--- config.mk ---
export PLATFORM = ihp-sg13g2
export DESIGN_NAME = seg_display_scan
export DESIGN_NICKNAME = d
export VERILOG_FILES = /design/src/rtl/seg_display_scan.sv
export SDC_FILE = /design/constraint.sdc
export NUM_CORES = 1
export LEC_CHECK = 0
export ABC_AREA = 1
export BUFFER_PORTS_ARGS = -buffer_cell sg13g2_buf_2
export CELL_PAD_IN_SITES_DETAIL_PLACEMENT = 0
export CELL_PAD_IN_SITES_GLOBAL_PLACEMENT = 2
export CORE_UTILIZATION = 39
export DETAILED_ROUTE_END_ITERATION = 8
export PLACE_DENSITY = 0.84
export SLEW_MARGIN = 40
export SYNTH_ARGS = -nofsm -noshare
export SYNTH_HDL_FRONTEND = slang
export SYNTH_SLANG_ARGS = --single-unit
--- constraint.sdc ---
create_clock -name clk_out -period 3.1 [get_ports clk_out]
set_clock_uncertainty 0.15 [all_clocks]
set_input_delay 0.62 -clock clk_out [delete_from_list [all_inputs] [get_ports clk_out]]
set_output_delay 0.62 -clock clk_out [all_outputs]
set_load 0.01 [all_outputs]
--- src/rtl/seg_display_scan.sv ---
// Multiplexed seven-segment driver: a binary value is converted to BCD one bit per
// cycle (shift-add-3), then scanned right-aligned across NUM_DIGITS digits.
module seg_display_scan #(
  parameter int NUM_DIGITS   = 8,
  parameter int BIN_W        = 10,
  parameter int SCAN_DIV     = 30,
  parameter int BLINK_FRAMES = 64
) (
  input  logic                  clk_out,
  input  logic                  reset,
  input  logic                  load,
  input  logic [BIN_W-1:0]      value,
  output logic                  busy,
  input  logic [NUM_DIGITS-1:0] dp_mask,
  input  logic [NUM_DIGITS-1:0] blink_mask,
  input  logic                  lz_suppress,
  output logic [NUM_DIGITS-1:0] tub_sel,
  output logic [7:0]            tub_control1,
  output logic [7:0]            tub_control2
);

  localparam int BCD_W = 4 * NUM_DIGITS;
  localparam int IDX_W = $clog2(NUM_DIGITS);
  localparam int PRE_W = (SCAN_DIV > 1) ? $clog2(SCAN_DIV) : 1;
  localparam int FRM_W = (BLINK_FRAMES > 1) ? $clog2(BLINK_FRAMES) : 1;
  localparam int CNT_W = $clog2(BIN_W);

  localparam logic [PRE_W-1:0] PRE_LAST = PRE_W'(SCAN_DIV - 1);
  localparam logic [FRM_W-1:0] FRM_LAST = FRM_W'(BLINK_FRAMES - 1);
  localparam logic [IDX_W-1:0] IDX_LAST = IDX_W'(NUM_DIGITS - 1);
  localparam logic [IDX_W-1:0] IDX_HALF = IDX_W'(NUM_DIGITS / 2);
  localparam logic [CNT_W-1:0] CNT_LAST = CNT_W'(BIN_W - 1);

  typedef enum logic [0:0] {
    ST_IDLE  = 1'b0,
    ST_SHIFT = 1'b1
  } state_t;

  function automatic logic [BCD_W-1:0] add3_all(input logic [BCD_W-1:0] w);
    logic [BCD_W-1:0] r;
    r = w;
    for (int k = 0; k < NUM_DIGITS; k++) begin
      if (w[4*k +: 4] >= 4'd5) r[4*k +: 4] = w[4*k +: 4] + 4'd3;
      else                     r[4*k +: 4] = w[4*k +: 4];
    end
    return r;
  endfunction

  function automatic logic [7:0] seg7(input logic [3:0] d);
    logic [7:0] c;
    case (d)
      4'd0:    c = 8'h3F;
      4'd1:    c = 8'h06;
      4'd2:    c = 8'h5B;
      4'd3:    c = 8'h4F;
      4'd4:    c = 8'h66;
      4'd5:    c = 8'h6D;
      4'd6:    c = 8'h7D;
      4'd7:    c = 8'h07;
      4'd8:    c = 8'h7F;
      4'd9:    c = 8'h6F;
      default: c = 8'h00;
    endcase
    return c;
  endfunction

  state_t             state_q, state_d;
  logic [BIN_W-1:0]   shift_q;
  logic [BCD_W-1:0]   work_q;
  logic               ovf_work_q;
  logic [CNT_W-1:0]   cnt_q;
  logic [BCD_W-1:0]   disp_q;
  logic               ovf_q;
  logic [PRE_W-1:0]   pre_q;
  logic [IDX_W-1:0]   idx_q;
  logic [FRM_W-1:0]   frm_q;
  logic               phase_q;

  logic [BCD_W-1:0]   adj_s;
  logic [BCD_W-1:0]   step_s;
  logic               carry_s;
  logic               last_s;
  logic               pre_wrap_s;
  logic               idx_wrap_s;
  logic               any_nz_s;
  logic [NUM_DIGITS-1:0] sup_s;
  logic [IDX_W-1:0]   nib_idx_s;
  logic [3:0]         nib_s;
  logic               sup_sel_s;
  logic [7:0]         code_s;

  // Converter state register
  always_ff @(posedge clk_out or posedge reset) begin
    if (reset) state_q <= ST_IDLE;
    else       state_q <= state_d;
  end

  // Converter next state: one SHIFT cycle per input bit
  always_comb begin
    state_d = state_q;
    case (state_q)
      ST_IDLE: begin
        if (load) state_d = ST_SHIFT;
        else      state_d = ST_IDLE;
      end
      ST_SHIFT: begin
        if (cnt_q == CNT_LAST) state_d = ST_IDLE;
        else                   state_d = ST_SHIFT;
      end
      default: state_d = ST_IDLE;
    endcase
  end

  // Converter outputs
  always_comb begin
    busy = 1'b0;
    case (state_q)
      ST_SHIFT: busy = 1'b1;
      default:  busy = 1'b0;
    endcase
  end

  // One double-dabble step; the bit leaving the top nibble flags overflow
  always_comb begin
    adj_s              = add3_all(work_q);
    {carry_s, step_s}  = {adj_s, shift_q[BIN_W-1]};
    last_s             = (state_q == ST_SHIFT) && (cnt_q == CNT_LAST);
  end

  // Conversion datapath; the display register only changes on the final step
  always_ff @(posedge clk_out or posedge reset) begin
    if (reset) begin
      shift_q    <= '0;
      work_q     <= '0;
      ovf_work_q <= 1'b0;
      cnt_q      <= '0;
      disp_q     <= '0;
      ovf_q      <= 1'b0;
    end else begin
      case (state_q)
        ST_IDLE: begin
          if (load) begin
            shift_q    <= value;
            work_q     <= '0;
            ovf_work_q <= 1'b0;
            cnt_q      <= '0;
          end
        end
        ST_SHIFT: begin
          shift_q    <= shift_q << 1;
          work_q     <= step_s;
          ovf_work_q <= ovf_work_q | carry_s;
          cnt_q      <= cnt_q + CNT_W'(1);
          if (last_s) begin
            disp_q <= step_s;
            ovf_q  <= ovf_work_q | carry_s;
          end
        end
        default: ;
      endcase
    end
  end

  assign pre_wrap_s = (pre_q == PRE_LAST);
  assign idx_wrap_s = pre_wrap_s && (idx_q == IDX_LAST);

  // Scan prescaler, digit index, frame counter and blink phase
  always_ff @(posedge clk_out or posedge reset) begin
    if (reset) begin
      pre_q   <= '0;
      idx_q   <= '0;
      frm_q   <= '0;
      phase_q <= 1'b0;
    end else begin
      if (pre_wrap_s) pre_q <= '0;
      else            pre_q <= pre_q + PRE_W'(1);
      if (pre_wrap_s) begin
        if (idx_wrap_s) idx_q <= '0;
        else            idx_q <= idx_q + IDX_W'(1);
      end
      if (idx_wrap_s) begin
        if (frm_q == FRM_LAST) begin
          frm_q   <= '0;
          phase_q <= ~phase_q;
        end else begin
          frm_q <= frm_q + FRM_W'(1);
        end
      end
    end
  end

  // Leading-zero map: a nibble is blank while everything above it is zero
  always_comb begin
    any_nz_s = 1'b0;
    sup_s    = '0;
    for (int k = NUM_DIGITS - 1; k >= 0; k--) begin
      if (disp_q[4*k +: 4] != 4'd0) any_nz_s = 1'b1;
      else                          any_nz_s = any_nz_s;
      sup_s[k] = lz_suppress && !any_nz_s && (k != 0);
    end
  end

  // Code of the selected digit (digit i shows nibble NUM_DIGITS-1-i)
  always_comb begin
    nib_idx_s = IDX_LAST - idx_q;
    nib_s     = 4'd0;
    sup_sel_s = 1'b0;
    for (int k = 0; k < NUM_DIGITS; k++) begin
      if (IDX_W'(k) == nib_idx_s) begin
        nib_s     = disp_q[4*k +: 4];
        sup_sel_s = sup_s[k];
      end else begin
        nib_s     = nib_s;
        sup_sel_s = sup_sel_s;
      end
    end
    if (ovf_q)          code_s = 8'h40;
    else if (sup_sel_s) code_s = 8'h00;
    else                code_s = seg7(nib_s);
    code_s[7] = dp_mask[idx_q];
    if (blink_mask[idx_q] && phase_q) code_s = 8'h00;
    else                              code_s = code_s;
  end

  // Digit select and half-bank routing
  always_comb begin
    tub_sel        = '0;
    tub_sel[idx_q] = 1'b1;
    if (idx_q < IDX_HALF) begin
      tub_control1 = code_s;
      tub_control2 = 8'h00;
    end else begin
      tub_control1 = 8'h00;
      tub_control2 = code_s;
    end
  end

endmodule

==> results of run 1 <==
-- routing by layer --
| metal | part of all wire [%] | track usage (%) |
|---|---|---|
| Metal2 | 52 | 16.8 |
| Metal5 | 0 | 0 |
| Metal4 | 1.9 | 0 |
| Metal3 | 46 | 11.1 |
-- worst paths after layout --
check                          from               to  cells after the start  slack, ps
min in group asynchronous     reset       disp_q[19]                      2        510
max in group asynchronous     reset         pre_q[3]                      5       1580
max reg2reg                idx_q[0]          phase_q                     12       1270
min                        pre_q[0]         pre_q[0]                      1        130
max                        idx_q[0]  tub_control1[1]                     15        400
min reg2reg                pre_q[0]         pre_q[0]                      1        130
-- cells by family after synthesis --
kind of cell | share of synthesized area (%)
XOR/XNOR | 3.69
AO/OA/AOI/OAI | 14.3
multiplexers | 1.54
flip-flops | 49.8
AND/OR/NAND/NOR | 22.9
buffers and inverters | 7.75
-- where the power goes --
part / internal, W / switching, W
sequential: 0.00240 / 0.000255
combinational: 0.000511 / 0.000802
clock: 0.000772 / 0.000364
-- critical path: cells and delay by family (launching register included) --
family / cells / cell delay, ps
AND/OR/NAND/NOR: 10 / 900
buffers and inverters: 4 / 450
flip-flops: 1 / 220
AO/OA/AOI/OAI: 1 / 80
-- layout by cell type (no fill, tap or decap), types with 8 or more instances in the layout --
master,count
nand2_2,19
nor2_2,11
nand3_1,14
a221oi_1,9
nor2_1,75
dfrbpq_1,96
nor3_1,12
o21ai_1,71
nand2_1,93
xnor2_1,21
inv_1,71
nor2b_1,17
a22oi_1,19
buf_2,54
buf_1,43
buf_16,16
a21oi_1,38
mux2_1,8
-- per-stage QoR --
stage | cells | area (um2)
final | 717 | 10700
after global routing | 717 | 10700
after global placement | 700 | 9950
after CTS | 717 | 10700
after detailed placement | 700 | 9950
after floorplan | 626 | 9440
-- flip-flops by register name, indices dropped and copies added (netlist names) --
signal      flops
ovf_q           1
pre_q           5
cnt_q           4
phase_q         1
disp_q         32
work_q         32
ovf_work_q      1
idx_q           3
frm_q           6
shift_q        10
state_q         1
-- layout make-up --
cell class,instances,area [um2]
Sequential cell,96,4700
Fill cell,1409,12700
Inverter,76,441
Clock buffer,17,749
Timing Repair Buffer,97,802
Multi-Input combinational cell,431,4010
==> run metrics, run 1 <==
Final Util 45.7%; via count 4383; max_cap viols 0; Post-DRT Antenna Nets 0; RSZ-0062 raised after global routing false; Slew Limit Fails 0; synthesized netlist cell count 626; failing checks max-fanout violations; WL/cell 24.9 um; clock slew seen by the registers of the worst setup and hold paths 30 ps; drt initial violations 196; detailed placement HPWL 14.2 mm; Via density 6.11; worst setup path class reg -> out; CTS buffer count 17; count leader, synth dfrbpq_1; GRT overflow 0; WHS 128 ps; Hold Fails Final Rpt 0; Die Height 191 um; slowest CP cell dfrbpq_1; CP Capture Type primary output; maximum vdd ir drop 4.75 mV; initial core utilization 40.3%; Pleak 855 nW; endpoints failing setup 0; n_taps 0; die area 0.0363 mm2; PortBufs 54; Seq cells post-synth 96; Synth Flop Type dfrbpq_1; Slew @ Worst Pin just under 400 ps; crit-path cells buf_1, inv_4, nand2_2, nor2_2, nand2_1, nand2_1, nor2_2, nand3_1, nor2_2, inv_2, nor2_2, a21o_1, nand3_1, nor2b_1, buf_2; number of global-route vias before repair 4511; post-synth top area share 49.8%; WL Metal3 8.16 mm; WL Metal4 340 um; status complete, but fails checks; syn nets 656; final net count 749; Period Utilization, post-route between 80% and 90%; sequential area share after synthesis 49.8%; Critical Path Max Stage Delay approximately 220 ps; Post-Syn Area 0.00944 mm2; Arr. time, crit path 1930 ps; insertion delay to the later sink of the worst-skew pair 300 ps; largest net degree at the start of global routing 17; Final WS setup approximately 400 ps; max frequency 370 MHz; CTS tree done; clock sink count 96; die extent in x 191 um; final weighted congestion in routability-driven placement 0.483; CTS Root Cell buf_8; synth unique cells 33; commonest cells in the netlist dfrbpq_1 (96), nand2_1 (93), nor2_1 (75); first-pass GRT wire length 28.8 mm; post-layout min period 2700 ps; post-route setup TNS 0 ps; Row Count 40; WL final 17.9 mm; CP dominant cell by count nor2_2; Post-CTS Resized 0; Tot Pwr ~0.005 W; core area 0.0234 mm2; Syn Area/Cell 15.1 um2; share of post-route cells with drive strength above 1 approximately 16%; H-Tree Level Count 4; worst endpoint required time 2330 ps; ant diodes 0; DRT Pass-1 Iters 4; initial antenna violation count 0; hold_buf cts 0; max-fanout violation count 1; YS warnings 1; CTS max path bufs 2; Post-Place Setup Slack 706 ps; power per cell area between 400 and 500 mW/mm2; postcts setup bufs 0; Max-slew headroom 84.2%; wl on Metal2 9.38 mm; I/O pin total between 50 and 60; Synth area leader dfrbpq_1; # DRC 0; worst min path class reg -> reg; P&R area growth vs syn 13.4%; Tot GR Track Use 6.83%; ranking of synthesized cells by area dfrbpq_1 (50%), nand2_1 (7.2%), o21ai_1 (6.8%), nor2_1 (5.8%), inv_1 (4.1%); Critical Path Start Type flip-flop; crit path max fanout 7
No activity file was read; power rests on OpenSTA's default activity.
==> inputs of run 2 (changes only) <==
--- a/config.mk
+++ b/config.mk
@@ -11,7 +11,7 @@
 export CELL_PAD_IN_SITES_GLOBAL_PLACEMENT = 2
 export CORE_UTILIZATION = 39
 export DETAILED_ROUTE_END_ITERATION = 8
-export PLACE_DENSITY = 0.84
+export PLACE_DENSITY = 0.91
 export SLEW_MARGIN = 40
 export SYNTH_ARGS = -nofsm -noshare
 export SYNTH_HDL_FRONTEND = slang
==> run metrics, run 2 (same netlist as run 1, synthesis figures left out) <==
drt initial violations between 200 and 250; Tot Pwr 0.00510 W; Pleak about 850 nW; endpoints failing setup 0; initial antenna violation count 0; max frequency 367 MHz; Tot GR Track Use 6.80%; FF-to-FF path depth 6; WL final 17.8 mm; crit path max fanout 8; die area 0.0363 mm2; slowest CP cell nor3_2; PortBufs 54; failing checks max-fanout violations; CP Capture Type primary output; DRT Pass-1 Iters 4; CTS max path bufs 2; crit-path leading delay family simple AND/OR/NAND/NOR gates; # DRC 0; Post-Place Setup Slack roughly 660 ps; power per cell area 477 mW/mm2; most common cell after layout, fill and taps aside dfrbpq_1; worst endpoint required time around 2300 ps; Period Utilization, post-route between 80% and 90%; die extent in x about 190 um; Stages on worst setup path 13; RSZ-0062 raised after global routing false; Post-CTS Resized 0; maximum vdd ir drop 4.92 mV; post-layout min period 2730 ps; max_cap viols 0; CTS tree done; WL/cell 24.8 um; Switch Pwr 0.00142 W; part of the power in the clock network between 20 and 25%; I/O pin total 55; Via density 6.11; CP dominant cell by count nand2_2; Sw Share 27.9%; P&R area growth vs syn 13.4%; register share of total power 51.9%; Critical Path Max Stage Delay 340 ps; Regs by FF count disp_q (32), work_q (32), shift_q (10); worst min path class reg -> reg; GRT overflow 0; final net count roughly 750; core area 0.0234 mm2; max-fanout violation count 1; Buf+Inv Stages, Crit Path 2; hold_buf cts 0; Row Count 40; commonest non-fill, non-tap cells in the layout dfrbpq_1 (96), nand2_1 (93), nor2_1 (75), inv_1 (71), o21ai_1 (71); Min-Delay Path Depth 1; first-pass GRT wire length 28.6 mm; cell area after layout 0.0107 mm2; status complete, but fails checks; CTS buffer count 17; share of post-route cells with drive strength above 1 15.9%; H-Tree Level Count 4; crit-path cells buf_1, nor3_2, nand2_2, nand2_2, nor2_2, nand3_1, nand3_1, nand2_2, nand2_2, nand2_2, nand3_1, nor2b_1, buf_2; number of global-route vias before repair 4506; insertion delay to the later sink of the worst-skew pair 290 ps; ant diodes 0; worst setup path class reg -> out; Slew @ Worst Pin between 300 and 400 ps; Final Util between 40% and 50%; CTS Root Cell buf_8; detailed placement HPWL 14.2 mm; cell internal pwr 0.00368 W; Slew Limit Fails 0; largest net degree at the start of global routing 17; Final WS setup 375 ps; Arr. time, crit path 1960 ps; Die Height between 150 and 200 um; postcts setup bufs 0; clock slew seen by the registers of the worst setup and hold paths roughly 30 ps; Gate power share around a quarter; clock sink count 96; Critical Path Start Type flip-flop; dpl cell area 0.00995 mm2; n_taps 0; post-route setup TNS 0 ps; final weighted congestion in routability-driven placement 0.472; Max-slew headroom between 80 and 90%; initial core utilization about 40%; Post-DRT Antenna Nets 0; Hold Fails Final Rpt 0; via count about 4400
==> run 2: cell count changes in the layout (fill, tap and decap cells not counted) <==
cell,delta
buf_1,-1
buf_2,+1
==> run 2: stage by stage <==
stage | hold slack [ps] | cells
global placement | 109 | 700
floorplan | 97.3 | 626
detailed placement | 115 | 700
global route | 142 | 717
CTS | 124 | 717
finish | 121 | 717
==> run 2: worst paths after layout <==
kind,slack [ps],to,start
min in group asynchronous,510,ovf_q,reset
worst min-delay path,120,pre_q[0],pre_q[0]
worst min register to register,120,pre_q[0],pre_q[0]
max in group asynchronous,1540,work_q[14],reset
worst max-delay path,370,tub_control2[3],idx_q[2]
worst max register to register,1470,work_q[15],state_q
==> run 2: power groups by stage <==
stage                     sequential (W)  combinational [W]  clock [W]
after global routing             0.00269            0.00152    0.00119
after CTS                        0.00265            0.00133    0.00115
after floorplan                  0.00258            0.00101          0
after detailed placement         0.00267            0.00132          0
after global placement           0.00265            0.00128          0
final                            0.00265            0.00132    0.00114
==> run 2: final cells by class <==
type | instances | area (um2)
multi-input cells | 431 | 4010
inverters | 76 | 441
fillers | 1433 | 12700
repair buffers | 97 | 804
clock buffers | 17 | 749
flip-flops and latches | 96 | 4700
==> run 2: layer usage <==
layer	track usage, %	vias up	routed length, um	share of wire (%)
Metal3	10.9	70	8180	46
Metal4	0	0	378	2.1
Metal1	-	2310	-	-
Metal5	0	-	0	0
Metal2	16.9	2000	9240	52
==> inputs of run 3 (changes only) <==
--- a/config.mk
+++ b/config.mk
@@ -9,9 +9,10 @@
 export BUFFER_PORTS_ARGS = -buffer_cell sg13g2_buf_2
 export CELL_PAD_IN_SITES_DETAIL_PLACEMENT = 0
 export CELL_PAD_IN_SITES_GLOBAL_PLACEMENT = 2
-export CORE_UTILIZATION = 39
+export CORE_UTILIZATION = 40
+export CTS_BUF_LIST = sg13g2_buf_8
 export DETAILED_ROUTE_END_ITERATION = 8
-export PLACE_DENSITY = 0.91
+export PLACE_DENSITY = 0.93
 export SLEW_MARGIN = 40
 export SYNTH_ARGS = -nofsm -noshare
 export SYNTH_HDL_FRONTEND = slang
==> run metrics, run 3 (same netlist as run 1, synthesis figures left out) <==
initial antenna violation count 0; insertion delay to the later sink of the worst-skew pair between 200 and 250 ps; clock sink count 96; share of post-route cells with drive strength above 1 15.8%; Post-CTS Resized 0; wl on Metal2 9.18 mm; CP dominant cell by count nor2_2; Critical Path Max Stage Delay 230 ps; detailed placement HPWL 14.3 mm; max frequency 377 MHz; Die Height 189 um; max_cap viols 0; Post-DRT Antenna Nets 0; Arr. time, crit path roughly 1900 ps; n_taps 0; CTS Root Cell buf_8; FILL cells 1424; Regs by FF count disp_q (32), work_q (32), shift_q (10); failing checks max-fanout violations; crit path max fanout 8; worst endpoint required time 2330 ps; Max-slew headroom 79.3%; cell area after layout 0.0104 mm2; initial core utilization roughly two fifths; # DRC 0; postcts setup bufs 0; die area 0.0356 mm2; Hold Fails Final Rpt 0; P&R area growth vs syn 9.67%; CP Capture Type primary output; Buf+Inv Stages, Crit Path 5; status complete, but fails checks; RSZ-0062 raised after global routing false; H-Tree Level Count 4; WL Metal4 645 um; crit-path leading delay family simple AND/OR/NAND/NOR gates; WHS 119 ps; r2r setup slk 1440 ps; PortBufs 54; hold_buf cts 0; crit-path cells buf_1, inv_8, nor2_2, buf_1, nand2_2, nand2_1, nor2_2, nand3_1, nor2_2, inv_2, nor2_2, a21o_1, nand3_1, nor2b_1, buf_2; DRT Pass-1 Iters 5; CTS max path bufs 2; max-fanout violation count 1; worst min path class reg -> reg; CTS buffer count 17; WL final 17.8 mm; final std cells w/o fill slightly above 700; I/O pin total 55; drt initial violations 256; endpoints failing setup 0; storage element area 0.00470 mm2; Stages on worst setup path 15; slowest CP cell nand3_1; commonest non-fill, non-tap cells in the layout dfrbpq_1 (96), nand2_1 (93), nor2_1 (75), inv_1 (71), o21ai_1 (71); worst setup path class reg -> out; Tot GR Track Use just under 7%; final net count ~750; core area 0.0232 mm2; Pleak 846 nW; power per cell area roughly 450 mW/mm2; Final Util 44.7%; number of global-route vias before repair ~4500; WL/cell 24.8 um; ant diodes 0; Inst Count DP 700; CTS tree done; dpl cell area 0.00995 mm2; first-pass GRT wire length approximately 29 mm; clock slew seen by the registers of the worst setup and hold paths approximately 30 ps; Via density just over 6; post-layout min period between 2000 and 3000 ps; Critical Path Start Type flip-flop; most common cell after layout, fill and taps aside dfrbpq_1; highest routed layer Metal4; WL Metal3 7.97 mm; Row Count 40; final weighted congestion in routability-driven placement 0.535; post-route setup TNS 0 ps; Multi-input gate area 0.00401 mm2; Slew Limit Fails 0; die extent in x 189 um; via count 4397; Period Utilization, post-route between 80% and 90%; largest net degree at the start of global routing 17; Min-Delay Path Depth 1; Slew @ Worst Pin roughly 520 ps; GRT overflow 0; FF-to-FF path depth 5; maximum vdd ir drop 14.5 mV
[run 3: final cells by class]
type / count / share of cell area, %
Multi-Input combinational cell: 431 / 38.7
Inverter: 76 / 4.26
Clock buffer: 17 / 3.87
Sequential cell: 96 / 45.4
Timing Repair Buffer: 97 / 7.75
[run 3: final timing paths]
check                               from         endpoint
worst max-delay path            idx_q[2]  tub_control2[1]
worst min-delay path            pre_q[0]         pre_q[0]
worst max register to register   state_q       disp_q[25]
worst min register to register  pre_q[0]         pre_q[0]
max in group asynchronous          reset       work_q[15]
min in group asynchronous          reset       disp_q[26]
[run 3: stage by stage]
step	power, W	worst slack (ps)
final	0.00467	447
after global routing	0.00497	209
after CTS	0.00470	430
after detailed placement	0.00399	689
after global placement	0.00392	743
after floorplan	0.00359	467
[run 3: layer usage]
layer   track usage (%)  vias up
Metal5                0        -
Metal4            0.138        0
Metal3             10.9      115
Metal2             17.5     1973
Metal1                -     2309
[run 3: power breakdown]
part	internal, W	switching [W]
sequential	0.00240	0.000245
clock	0.000399	0.000291
combinational	0.000511	0.000830
total	0.00331	0.00137
